`config.mk`:
```
export PLATFORM = ihp-sg13g2
export DESIGN_NAME = n_channel_handshake_demux_flat
export DESIGN_NICKNAME = d
export VERILOG_FILES = /design/src/rtl/n_channel_handshake_demux_pkg.sv /design/src/rtl/n_channel_handshake_demux_if.sv /design/src/rtl/n_channel_handshake_demux_channel_slot.sv /design/src/rtl/n_channel_handshake_demux.sv /design/src/flat_wrapper.sv
export SDC_FILE = /design/constraint.sdc
export NUM_CORES = 1
export LEC_CHECK = 0
export BUFFER_PORTS_ARGS = -buffer_cell sg13g2_buf_2
export CORE_MARGIN = 25
export CORE_UTILIZATION = 40
export DETAILED_ROUTE_END_ITERATION = 8
export GPL_ROUTABILITY_DRIVEN = 0
export PLACE_DENSITY = 0.78
export SETUP_SLACK_MARGIN = 0.4
export SYNTH_ARGS = -nofsm -noshare
export SYNTH_HDL_FRONTEND = slang
export SYNTH_SLANG_ARGS = --single-unit
```
`constraint.sdc`:
```
create_clock -name clk -period 1.45 [get_ports clk]
set_clock_uncertainty 0.2 [all_clocks]
set_input_delay 0.3625 -clock clk [delete_from_list [all_inputs] [get_ports clk]]
set_output_delay 0.3625 -clock clk [all_outputs]
set_load 0.05 [all_outputs]
```
`src/rtl/n_channel_handshake_demux_pkg.sv`:
```
// Shared constants and channel-state encoding for the n-channel handshake demux.
package n_channel_demux_pkg;

  localparam int MAX_CHANNELS = 16;
  localparam int DROP_W       = 8;

  typedef enum logic [0:0] {
    CH_EMPTY = 1'b0,
    CH_FULL  = 1'b1
  } ch_state_e;

endpackage

```
`src/rtl/n_channel_handshake_demux_if.sv`:
```
// Producer/consumer bundle of the demux. Handshake: a word moves on a rising
// clock edge when its valid and ready are both 1; valid never waits on ready.
interface n_channel_handshake_demux_if
  import n_channel_demux_pkg::*;
#(
  parameter int BITS     = 4,
  parameter int CHANNELS = 4
);

  localparam int SEL_W = $clog2(CHANNELS);

  logic [BITS-1:0]          data;
  logic [SEL_W-1:0]         select;
  logic                     broadcast;
  logic                     in_valid;
  logic                     in_ready;
  logic [CHANNELS*BITS-1:0] out_data;
  logic [CHANNELS-1:0]      out_valid;
  logic [CHANNELS-1:0]      out_ready;
  logic [DROP_W-1:0]        drop_count;

  modport master (
    output data, select, broadcast, in_valid, out_ready,
    input  in_ready, out_data, out_valid, drop_count
  );

  modport slave (
    input  data, select, broadcast, in_valid, out_ready,
    output in_ready, out_data, out_valid, drop_count
  );

endinterface

```
`src/rtl/n_channel_handshake_demux_channel_slot.sv`:
```
// One output channel: a single holding register with a two-state EMPTY/FULL FSM.
module demux_channel_slot
  import n_channel_demux_pkg::*;
#(
  parameter int BITS = 4
) (
  input  logic            clk,
  input  logic            rst_n,
  input  logic            wr,
  input  logic [BITS-1:0] wdata,
  input  logic            ready,
  output logic [BITS-1:0] rdata,
  output logic            free,
  output ch_state_e       state
);

  always_ff @(posedge clk or negedge rst_n) begin
    if (!rst_n) begin
      state <= CH_EMPTY;
      rdata <= '0;
    end else if (wr) begin
      // A write while draining replaces the outgoing word, sustaining 1 word/cycle.
      state <= CH_FULL;
      rdata <= wdata;
    end else if (ready) begin
      state <= CH_EMPTY;
    end
  end

  assign free = (state == CH_EMPTY) | ready;

endmodule

```
`src/rtl/n_channel_handshake_demux.sv`:
```
// Registered 1-to-CHANNELS valid/ready demux with broadcast, drop counting and
// optional zeroing of idle output slices.
module n_channel_handshake_demux
  import n_channel_demux_pkg::*;
#(
  parameter int BITS      = 4,
  parameter int CHANNELS  = 4,
  parameter int ZERO_IDLE = 1,
  parameter int SEL_W     = $clog2(CHANNELS)
) (
  input logic                        clk,
  input logic                        rst_n,
  n_channel_handshake_demux_if.slave bus
);

  localparam int NSEL = 1 << SEL_W;

  logic [CHANNELS-1:0] free;
  logic [CHANNELS-1:0] wr;
  logic [NSEL-1:0]     free_pad;
  logic                in_range;
  logic                xfer;
  logic                drop_xfer;
  logic [DROP_W-1:0]   drop_cnt;
  ch_state_e           st [CHANNELS];
  logic [BITS-1:0]     hold [CHANNELS];

  generate
    if (NSEL == CHANNELS) begin : g_pow2
      assign in_range = 1'b1;
    end else begin : g_npow2
      localparam logic [SEL_W:0] CH_L = CHANNELS[SEL_W:0];
      assign in_range = ({1'b0, bus.select} < CH_L);
    end
  endgenerate

  // Pad so an out-of-range select never indexes past the real channels.
  always_comb begin
    free_pad                 = '0;
    free_pad[CHANNELS-1:0]   = free;
  end

  assign bus.in_ready = rst_n & (bus.broadcast ? (&free)
                                               : (in_range ? free_pad[bus.select] : 1'b1));
  assign xfer         = bus.in_valid & bus.in_ready;
  assign drop_xfer    = xfer & ~bus.broadcast & ~in_range;

  genvar k;
  generate
    for (k = 0; k < CHANNELS; k++) begin : g_ch
      assign wr[k] = xfer & (bus.broadcast | (in_range & (bus.select == SEL_W'(k))));

      demux_channel_slot #(.BITS(BITS)) u_slot (
        .clk   (clk),
        .rst_n (rst_n),
        .wr    (wr[k]),
        .wdata (bus.data),
        .ready (bus.out_ready[k]),
        .rdata (hold[k]),
        .free  (free[k]),
        .state (st[k])
      );

      assign bus.out_valid[k] = (st[k] == CH_FULL);

      if (ZERO_IDLE != 0) begin : g_zero
        assign bus.out_data[k*BITS +: BITS] = (st[k] == CH_FULL) ? hold[k] : '0;
      end else begin : g_hold
        assign bus.out_data[k*BITS +: BITS] = hold[k];
      end
    end
  endgenerate

  always_ff @(posedge clk or negedge rst_n) begin
    if (!rst_n) begin
      drop_cnt <= '0;
    end else if (drop_xfer && (drop_cnt != {DROP_W{1'b1}})) begin
      drop_cnt <= drop_cnt + 1'b1;
    end
  end

  assign bus.drop_count = drop_cnt;

endmodule

```
`src/flat_wrapper.sv`:
```
// flat-port wrapper written by rule: the top's interface ports become plain ports
module n_channel_handshake_demux_flat import n_channel_demux_pkg::*;
#(
  parameter int BITS      = 4,
  parameter int CHANNELS  = 4,
  parameter int ZERO_IDLE = 1,
  parameter int SEL_W     = $clog2(CHANNELS)
)
  (clk, rst_n, bus_data, bus_select, bus_broadcast, bus_in_valid, bus_out_ready, bus_in_ready, bus_out_data, bus_out_valid, bus_drop_count);
  n_channel_handshake_demux_if #(.BITS(BITS), .CHANNELS(CHANNELS)) bus_i ();
  input logic clk;
  input logic rst_n;
  input wire logic [$bits(bus_i.data)-1:0] bus_data;
  input wire logic [$bits(bus_i.select)-1:0] bus_select;
  input wire logic [$bits(bus_i.broadcast)-1:0] bus_broadcast;
  input wire logic [$bits(bus_i.in_valid)-1:0] bus_in_valid;
  input wire logic [$bits(bus_i.out_ready)-1:0] bus_out_ready;
  output wire logic [$bits(bus_i.in_ready)-1:0] bus_in_ready;
  output wire logic [$bits(bus_i.out_data)-1:0] bus_out_data;
  output wire logic [$bits(bus_i.out_valid)-1:0] bus_out_valid;
  output wire logic [$bits(bus_i.drop_count)-1:0] bus_drop_count;
  assign bus_i.data = bus_data;
  assign bus_i.select = bus_select;
  assign bus_i.broadcast = bus_broadcast;
  assign bus_i.in_valid = bus_in_valid;
  assign bus_i.out_ready = bus_out_ready;
  assign bus_in_ready = bus_i.in_ready;
  assign bus_out_data = bus_i.out_data;
  assign bus_out_valid = bus_i.out_valid;
  assign bus_drop_count = bus_i.drop_count;
  n_channel_handshake_demux #(.BITS(BITS), .CHANNELS(CHANNELS), .ZERO_IDLE(ZERO_IDLE), .SEL_W(SEL_W)) u_core (.clk(clk), .rst_n(rst_n), .bus(bus_i));
endmodule
```
==> flow_metrics.tcl, run 1 <==
set metrics [dict create \
    cp_top_family "simple AND/OR/NAND/NOR gates" \
    fp.dieW_um 118 \
    worstPathCellList "buf_16 > nor2b_2 > o21ai_1 > and4_2 > and2_2 > buf_8" \
    fin_crit_sh_pct 107 \
    cts.sinks 20 \
    clk_latency_ps 180 \
    drc 0 \
    power_density_nw_per_um2 598 \
    setup_viol 14 \
    final_cells 147 \
    relSlewSlack_pct 95.5 \
    start_kind "input pin" \
    nets 163 \
    first_pass_iters 4 \
    cts_root_buffer "buf_2" \
    ys_ff_latch 20 \
    drv_cap 0 \
    worstPathRequired_ps 890 \
    status "complete, but fails checks" \
    cp.arrival_ps 990 \
    cts_buffers 5 \
    nFillCells 205 \
    slowest_delay_ps 200 \
    grt_usage_pct 4.33 \
    final_layout_size_suffix_gt1_share_pct 46.9 \
    postRouteAntennaNets 0 \
    place_area_um2 2180 \
    path_buf_inv 2 \
    worst_pin_slew_ps 113 \
    rsz0062_at_grt "yes" \
    hold_viol 0 \
    grt_max_degree 9 \
    synth_xor_area_share_pct 0 \
    violations "setup timing" \
    clk_pin_slew_ps 60 \
    core_area_um2 4320 \
    syn_area_per_cell_um2 19.1 \
    register_area_um2 987 \
    cts.path.max_buffers 2 \
    cts_hold_buf 0 \
    antenna_cells 0 \
    dp_hpwl_mm 3.18 \
    synth.mux.area_fraction_pct 15.7 \
    synth_cell_types 18 \
    p_leak_nw 127 \
    crit_type "in2out" \
    critPathMaxFanout 4 \
    synth_compound_area_share_pct 1.76 \
    vias 778 \
    grt_pass1_vias 854 \
    drtIter0Drc 76 \
    area_growth_pct 52.5 \
    overflow 0 \
    drv_fanout 0 \
    dp_cells 135 \
    ir_drop_v 0.00311 \
    die_area_um2 13900 \
    die_h_um 118 \
    avgRoutedWirePerCell_um 29.0 \
    wirelength_mm 4.26 \
    place.port_buffers 34 \
    synth_comb_area_leader "simple AND/OR/NAND/NOR gates" \
    cp-end-kind "output pin" \
    ys_dominant_reg_cell "dfrbpq_1" \
    setup_slack_ps -101 \
    cts_tree "built" \
    tap_cells 0 \
    synth_cells 97 \
    min_path_type "reg2reg" \
    antenna_found_initial 0 \
    fmax_mhz 645 \
    fin_area_um2 2830 \
    multi_input_area_um2 735 \
    cpMaxStageDelayCell "and4_2" \
    seq_area_frac_synth_pct 52.9 \
    yosysWarningCount 1 \
    rows 17 \
    cts_max_level 2 \
    initial_utilization_pct 42.9 \
    io_pins 43 \
    via_per_inst 5.29 \
    synth-simple-area-share_pct 21.0 \
    syn_area_um2 1850 \
    drv_slew 0 \
    grt_pass1_wl_mm 6.34 \
    fin_crit_ps 1550 \
]
==> cell usage after synthesis (all sizes together) (2+ instances only) <==
cell type,number,area [um2]
dfrbpq,20,980
and2,18,163
buf,16,154
mux2,16,290
nor2b,6,54.4
or2,5,49.0
nand2b,4,36.3
nand4,3,32.7
and4,2,30.8
nand2,2,14.5
o21ai,2,18.1
==> power breakdown <==
| group | internal (mW) | total, mW | switching [mW] |
|---|---|---|---|
| registers | 0.922 | 0.969 | 0.0478 |
| logic | 0.303 | 0.543 | 0.240 |
| clock network | 0.0685 | 0.176 | 0.107 |
| total | 1.29 | 1.69 | 0.395 |
==> flip-flops by register name (all words and copies together), names as in the netlist <==
signal                    flops
u_core.g_ch.u_slot.rdata     16
u_core.g_ch.u_slot.state      4
==> stage by stage <==
stage                     hold slack, ps  util [%]  setup TNS, ps  worst slack (ps)  power, mW
after global placement               108      50.5           -955              -119       1.33
after global routing                 144      65.4          -1530              -154       1.76
after detailed placement             109      50.5          -1740              -156       1.34
final                                122      65.4           -706              -101       1.69
after floorplan                     97.6         -              0              17.9       1.24
after CTS                            126      63.0          -98.5             -98.5       1.67
==> path summary, 6_finish.rpt <==
kind | from | endpoint | slack, ps | depth (start not counted)
max | bus_select[1] | bus_in_ready | -100 | 6
min in group asynchronous | rst_n | u_core.g_ch[1].u_slot.state | 280 | 2
min | u_core.g_ch[3].u_slot.rdata[3] | u_core.g_ch[3].u_slot.rdata[3] | 120 | 1
max in group asynchronous | rst_n | u_core.g_ch[2].u_slot.rdata[3] | 430 | 4
max reg2reg | u_core.g_ch[3].u_slot.state | u_core.g_ch[2].u_slot.rdata[3] | 10 | 9
min reg2reg | u_core.g_ch[3].u_slot.rdata[3] | u_core.g_ch[3].u_slot.rdata[3] | 120 | 1
==> placed cells by master, fill, tap and decap left out, types with 2 or more instances in the layout <==
master	Yosys	layout
nor2b_1	6	4
nand2b_1	4	4
nor2b_2	0	2
nand4_1	3	3
dfrbpq_2	0	4
buf_16	0	5
or2_1	3	3
or2_2	2	2
buf_1	12	7
and4_2	1	2
buf_8	1	22
and2_2	0	4
dfrbpq_1	20	16
buf_2	0	21
mux2_1	16	16
buf_4	3	4
tielo	1	8
o21ai_1	2	2
and2_1	18	14
==> area by class of cell <==
class / instances / share of cell area, %
clock buffer: 5 / 1.61
multi-input combinational: 60 / 26.0
sequential: 20 / 34.9
tie: 8 / 2.06
timing repair buffer: 54 / 35.4
==> logic make-up (layout without fill, tap and decap cells) <==
kind of cell,Yosys count,after routing
other,1,8
DFF,20,20
muxes,16,16
AOI/OAI and AO/OA,3,3
buffers and inverters,16,59
and+or+nand+nor,41,41
==> what timing repair did <==
item	CTS	global route
hold endpoints to repair	0	0
setup buffers	2	5
endpoints found under the setup margin	49	41
gates resized for setup	63	11
pin swaps	6	5
==> metal layers <==
metal | vias to the layer above | global-route usage, % | wire [um]
Metal5 | - | 0 | 0
Metal4 | 0 | 0.0671 | 34
Metal3 | 12 | 6.27 | 1680
Metal2 | 347 | 11.6 | 2550
Metal1 | 419 | - | -
No activity file was read; power rests on OpenSTA's default activity.
==> run 2, diff against run 1 <==
--- a/config.mk
+++ b/config.mk
@@ -5,12 +5,12 @@
 export SDC_FILE = /design/constraint.sdc
 export NUM_CORES = 1
 export LEC_CHECK = 0
-export BUFFER_PORTS_ARGS = -buffer_cell sg13g2_buf_2
 export CORE_MARGIN = 25
 export CORE_UTILIZATION = 40
 export DETAILED_ROUTE_END_ITERATION = 8
+export DONT_BUFFER_PORTS = 1
 export GPL_ROUTABILITY_DRIVEN = 0
-export PLACE_DENSITY = 0.78
+export PLACE_DENSITY = 0.66
 export SETUP_SLACK_MARGIN = 0.4
 export SYNTH_ARGS = -nofsm -noshare
 export SYNTH_HDL_FRONTEND = slang
==> flow_metrics.tcl, run 2 (same netlist as run 1, synthesis figures left out) <==
set metrics [dict create \
    antenna_found_initial 0 \
    place.port_buffers 0 \
    place_area_um2 1820 \
    die_area_um2 13900 \
    die_h_um 118 \
    ir_drop_v 0.00565 \
    cpMaxStageDelayCell "and4_2" \
    cts_root_buffer "buf_2" \
    crit_type "reg2out" \
    postRouteAntennaNets 0 \
    vias 648 \
    fin_crit_ps 1450 \
    fin_crit_sh_pct 100 \
    cts.sinks 20 \
    power_density_nw_per_um2 685 \
    violations "setup timing" \
    register_area_um2 987 \
    regMostFlops "u_core.g_ch.u_slot.rdata" \
    slowest_delay_ps 200 \
    setup_slack_ps -2.79 \
    whs_ps 70.0 \
    drv_fanout 0 \
    grt_max_degree 22 \
    fp.dieW_um 118 \
    overflow 0 \
    wl_metal4_um 26 \
    fin_area_um2 2240 \
    utilization_pct 51.8 \
    critPathLaunch "u_core.g_ch[0].u_slot.state" \
    clk_latency_ps 190 \
    drtIter0Drc 53 \
    nFillCells 242 \
    cts_buffers 5 \
    rrSetupSlack_ps 50 \
    clk_pin_slew_ps 60 \
    worstPathRequired_ps 890 \
    multi_input_area_um2 758 \
    critPathMaxFanout 2 \
    antenna_cells 0 \
    core_area_um2 4320 \
    cp.arrival_ps 890 \
    cts_hold_buf 0 \
    p_leak_nw 149 \
    worstPathCellList "nor2b_2 > o21ai_1 > and4_2 > and2_2" \
    final_layout_size_suffix_gt1_share_pct 44.9 \
    tap_cells 0 \
    worstReg2RegStart "u_core.g_ch[0].u_slot.state" \
    avgRoutedWirePerCell_um 31.8 \
    rows 17 \
    cts_tree "built" \
    rsz0062_at_grt "yes" \
    fmax_mhz 688 \
    initial_utilization_pct 42.9 \
    grt_pass1_wl_mm 5.40 \
    relSlewSlack_pct 94.6 \
    cp-end-kind "output pin" \
    first_pass_iters 4 \
    layout.cells.most_common "and2_2" \
    wirelength_mm 3.75 \
    largestRegisters "u_core.g_ch.u_slot.rdata: 16 flops, u_core.g_ch.u_slot.state: 4 flops" \
    wirelength_metal2_mm 1.92 \
    cts_max_level 2 \
    drc 0 \
    via_per_inst 5.49 \
    cp_top_family "simple AND/OR/NAND/NOR gates" \
    cts.path.max_buffers 2 \
    io_pins 43 \
    drv_cap 0 \
    wl_metal3_mm 1.80 \
    area_growth_pct 20.8 \
    status "complete, but fails checks" \
    largest_reg_flops 16 \
    layout_common_cells "and2_2, mux2_1, dfrbpq_1, buf_2, tielo" \
    min_path_type "in2async" \
    path_buf_inv 0 \
    pre_cts_ws_ps -26.4 \
    setup_viol 1 \
    dp_hpwl_mm 2.94 \
    grt_usage_pct 3.78 \
    nets 134 \
    worst_pin_slew_ps 136 \
    grt_pass1_vias 684 \
    hold_viol 0 \
    drv_slew 0 \
    start_kind "flip-flop" \
]
## run 2: cell count changes in the layout (fill, tap and decap cells not counted), moves of 3 or more
cell	previous run	this run
buf_4	4	0
and2_1	14	1
and2_2	4	17
buf_8	22	7
buf_16	5	2
buf_2	21	14
## run 2: worst paths after layout
check	endpoint	cells past startpoint
worst max-delay path	bus_in_ready	4
worst min-delay path	u_core.g_ch[1].u_slot.state	0
worst max register to register	u_core.g_ch[2].u_slot.rdata[3]	9
worst min register to register	u_core.g_ch[0].u_slot.rdata[0]	1
max in group asynchronous	u_core.g_ch[3].u_slot.state	0
min in group clk	u_core.g_ch[1].u_slot.rdata[2]	1
## run 2: cell type report
type / instances / share of cell area, %
sequential: 20 / 44.1
clock buffer: 5 / 2.03
multi-input combinational: 60 / 33.9
tie: 8 / 2.60
timing repair buffer: 25 / 17.4
## run 2: routing by layer
metal | global-route usage [%] | part of all wire [%] | vias up
Metal5 | 0 | 0 | -
Metal4 | 0 | 0.69 | 0
Metal1 | - | - | 360
Metal2 | 8.96 | 51 | 282
Metal3 | 6.43 | 48 | 6
## run 2: repair_timing
item | 4_1_cts | 5_1_grt
resized for setup | 43 | 10
setup endpoints to repair | 41 | 41
setup buffers | 11 | 6
pin swaps | 6 | 5
## run 2: where the power goes
part | internal [mW] | switching (mW) | total [mW]
Sequential | 0.922 | 0.0436 | 0.966
Combinational | 0.191 | 0.202 | 0.393
Clock | 0.0685 | 0.107 | 0.175
## run 2: stage by stage
stage	instances	total power [mW]	setup TNS, ps
floorplan	104	1.24	0
global placement	96	1.27	-44.9
detailed placement	96	1.27	-175
CTS	112	1.51	-25.7
global route	118	1.59	-378
finish	118	1.53	-2.79
==> run 3, diff against run 2 <==
--- a/config.mk
+++ b/config.mk
@@ -5,12 +5,14 @@
 export SDC_FILE = /design/constraint.sdc
 export NUM_CORES = 1
 export LEC_CHECK = 0
+export CELL_PAD_IN_SITES_DETAIL_PLACEMENT = 0
+export CELL_PAD_IN_SITES_GLOBAL_PLACEMENT = 1
 export CORE_MARGIN = 25
 export CORE_UTILIZATION = 40
 export DETAILED_ROUTE_END_ITERATION = 8
 export DONT_BUFFER_PORTS = 1
 export GPL_ROUTABILITY_DRIVEN = 0
-export PLACE_DENSITY = 0.66
+export PLACE_DENSITY = 0.79
 export SETUP_SLACK_MARGIN = 0.4
 export SYNTH_ARGS = -nofsm -noshare
 export SYNTH_HDL_FRONTEND = slang
==> flow_metrics.tcl, run 3 (same netlist as run 1, synthesis figures left out) <==
set metrics [dict create \
    status "complete, but fails checks" \
    violations "setup timing" \
    layout.cells.most_common "and2_2" \
    initial_utilization_pct 42.9 \
    power_density_nw_per_um2 732 \
    fp.dieW_um 118 \
    cts.sinks 20 \
    overflow 0 \
    whs_ps 63.1 \
    wirelength_mm 3.81 \
    nets 125 \
    grt_usage_pct 3.92 \
    cpMaxStageDelayCell "and4_2" \
    cp-end-kind "output pin" \
    die_area_um2 13900 \
    drv_cap 0 \
    layout_common_cells "and2_2, mux2_1, dfrbpq_1, buf_2, tielo" \
    drtIter0Drc 81 \
    grt_pass1_wl_mm 5.61 \
    cts_root_buffer "buf_2" \
    p_int_mw 1.14 \
    cp.arrival_ps 910 \
    rrSetupSlack_ps 100 \
    ir_drop_v 0.00579 \
    wirelength_metal2_mm 1.90 \
    swShare_pct 23.7 \
    p_clk_share_pct 12.1 \
    cts.path.max_buffers 2 \
    wl_metal3_mm 1.87 \
    core_area_um2 4320 \
    die_h_um 118 \
    fmax_mhz 679 \
    relSlewSlack_pct 94.9 \
    worst_pin_slew_ps 128 \
    first_pass_iters 4 \
    clk_latency_ps 190 \
    switching_power_mw 0.354 \
    grt_pass1_vias 710 \
    largest_reg_flops 16 \
    fin_total_pwr_mw 1.49 \
    cts_hold_buf 0 \
    antenna_cells 0 \
    io_pins 43 \
    grt_max_degree 22 \
    place.port_buffers 0 \
    fin_crit_sh_pct 102 \
    worstPathRequired_ps 890 \
    drv_slew 0 \
    clk_pin_slew_ps 60 \
    hold_viol 0 \
    postRouteAntennaNets 0 \
    cts_buffers 5 \
    rsz0062_at_grt "yes" \
    pre_cts_ws_ps -49.8 \
    crit_type "in2out" \
    final_layout_size_suffix_gt1_share_pct 42.2 \
    tns_ps -23.0 \
    p_seq_share_pct 65.0 \
    worstPathCellList "nor2b_1 > o21ai_1 > and4_2 > and2_2" \
    worstReg2RegStart "u_core.g_ch[3].u_slot.state" \
    avgRoutedWirePerCell_um 35.0 \
    cts_max_level 2 \
    via_per_inst 5.94 \
    dp_cells 95 \
    dp_hpwl_mm 3.00 \
    setup_viol 1 \
    cts_tree "built" \
    reg2reg_depth 6 \
    start_kind "input pin" \
    area_growth_pct 10.2 \
    regMostFlops "u_core.g_ch.u_slot.rdata" \
    antenna_found_initial 0 \
    r2r_end "u_core.g_ch[3].u_slot.rdata[1]" \
    critPathMaxFanout 4 \
    setup_slack_ps -23.0 \
    final_cells 109 \
    p_comb_share_pct 22.9 \
    slowest_delay_ps 190 \
    drc 0 \
    wl_metal4_um 38 \
    rows 17 \
    p_leak_nw 154 \
    largestRegisters "u_core.g_ch.u_slot.rdata: 16 flops, u_core.g_ch.u_slot.state: 4 flops" \
    drv_fanout 0 \
    fin_crit_ps 1470 \
    vias 647 \
    tap_cells 0 \
    min_path_type "in2async" \
]
-- run 3: cell types whose count changed in the layout (fill, tap and decap cells not counted) --
cell      change
buf_1         -2
buf_16        -2
buf_2         -2
buf_8         -3
dfrbpq_1      -1
dfrbpq_2      +1
nor2b_1       +1
nor2b_2       -1
-- run 3: area by class of cell --
type / instances / area, um2
Timing Repair Buffer: 16 / 194
Multi-Input combinational cell: 60 / 755
Clock buffer: 5 / 45.4
Sequential cell: 20 / 989
Fill cell: 257 / 2280
Tie cell: 8 / 58.1
-- run 3: how the worst max path moves through the flow --
stage	start	end	slack, ps	depth (start not counted)
finish	bus_select[1]	bus_in_ready	-20	4
global placement	bus_select[1]	bus_in_ready	0.1	4
global route	u_core.g_ch[2].u_slot.state	bus_in_ready	-90	4
CTS	u_core.g_ch[2].u_slot.state	bus_in_ready	-40	4
floorplan	bus_select[1]	bus_in_ready	20	4
detailed placement	bus_select[1]	bus_in_ready	-50	4
-- run 3: worst max-delay path, delay by kind of cell --
family / cells / cell delay, ps
AOI/OAI and AO/OA: 1 / 100
and+or+nand+nor: 3 / 450
-- run 3: repair_timing --
| action | 4_1_cts | 5_1_grt |
|---|---|---|
| pin swaps | 6 | 5 |
| resized for setup | 35 | 6 |
| endpoints found under the setup margin | 41 | 41 |
| setup buffers | 5 | 4 |
| cloned | 0 | 0 |
-- run 3: layer usage --
layer	GRT usage [%]	up-vias	share of wire [%]
Metal3	6.73	9	49
Metal4	0	0	1.0
Metal5	0	-	0
Metal1	-	340	-
Metal2	9.23	298	50
-- run 3: power groups by stage --
stage                     sequential (mW)  combinational (mW)  clock, mW
after floorplan                     0.961               0.275          0
after global placement              0.975               0.289          0
after detailed placement            0.980               0.293          0
after CTS                           0.972               0.331      0.188
after global routing                0.982               0.366      0.211
final                               0.971               0.342      0.181
-- run 3: metrics by stage --
stage               instance area, um2  util, %
floorplan                         1910        -
global placement                  1810     41.9
detailed placement                1810     41.9
CTS                               1990     46.2
global route                      2040     47.3
finish                            2040     47.3
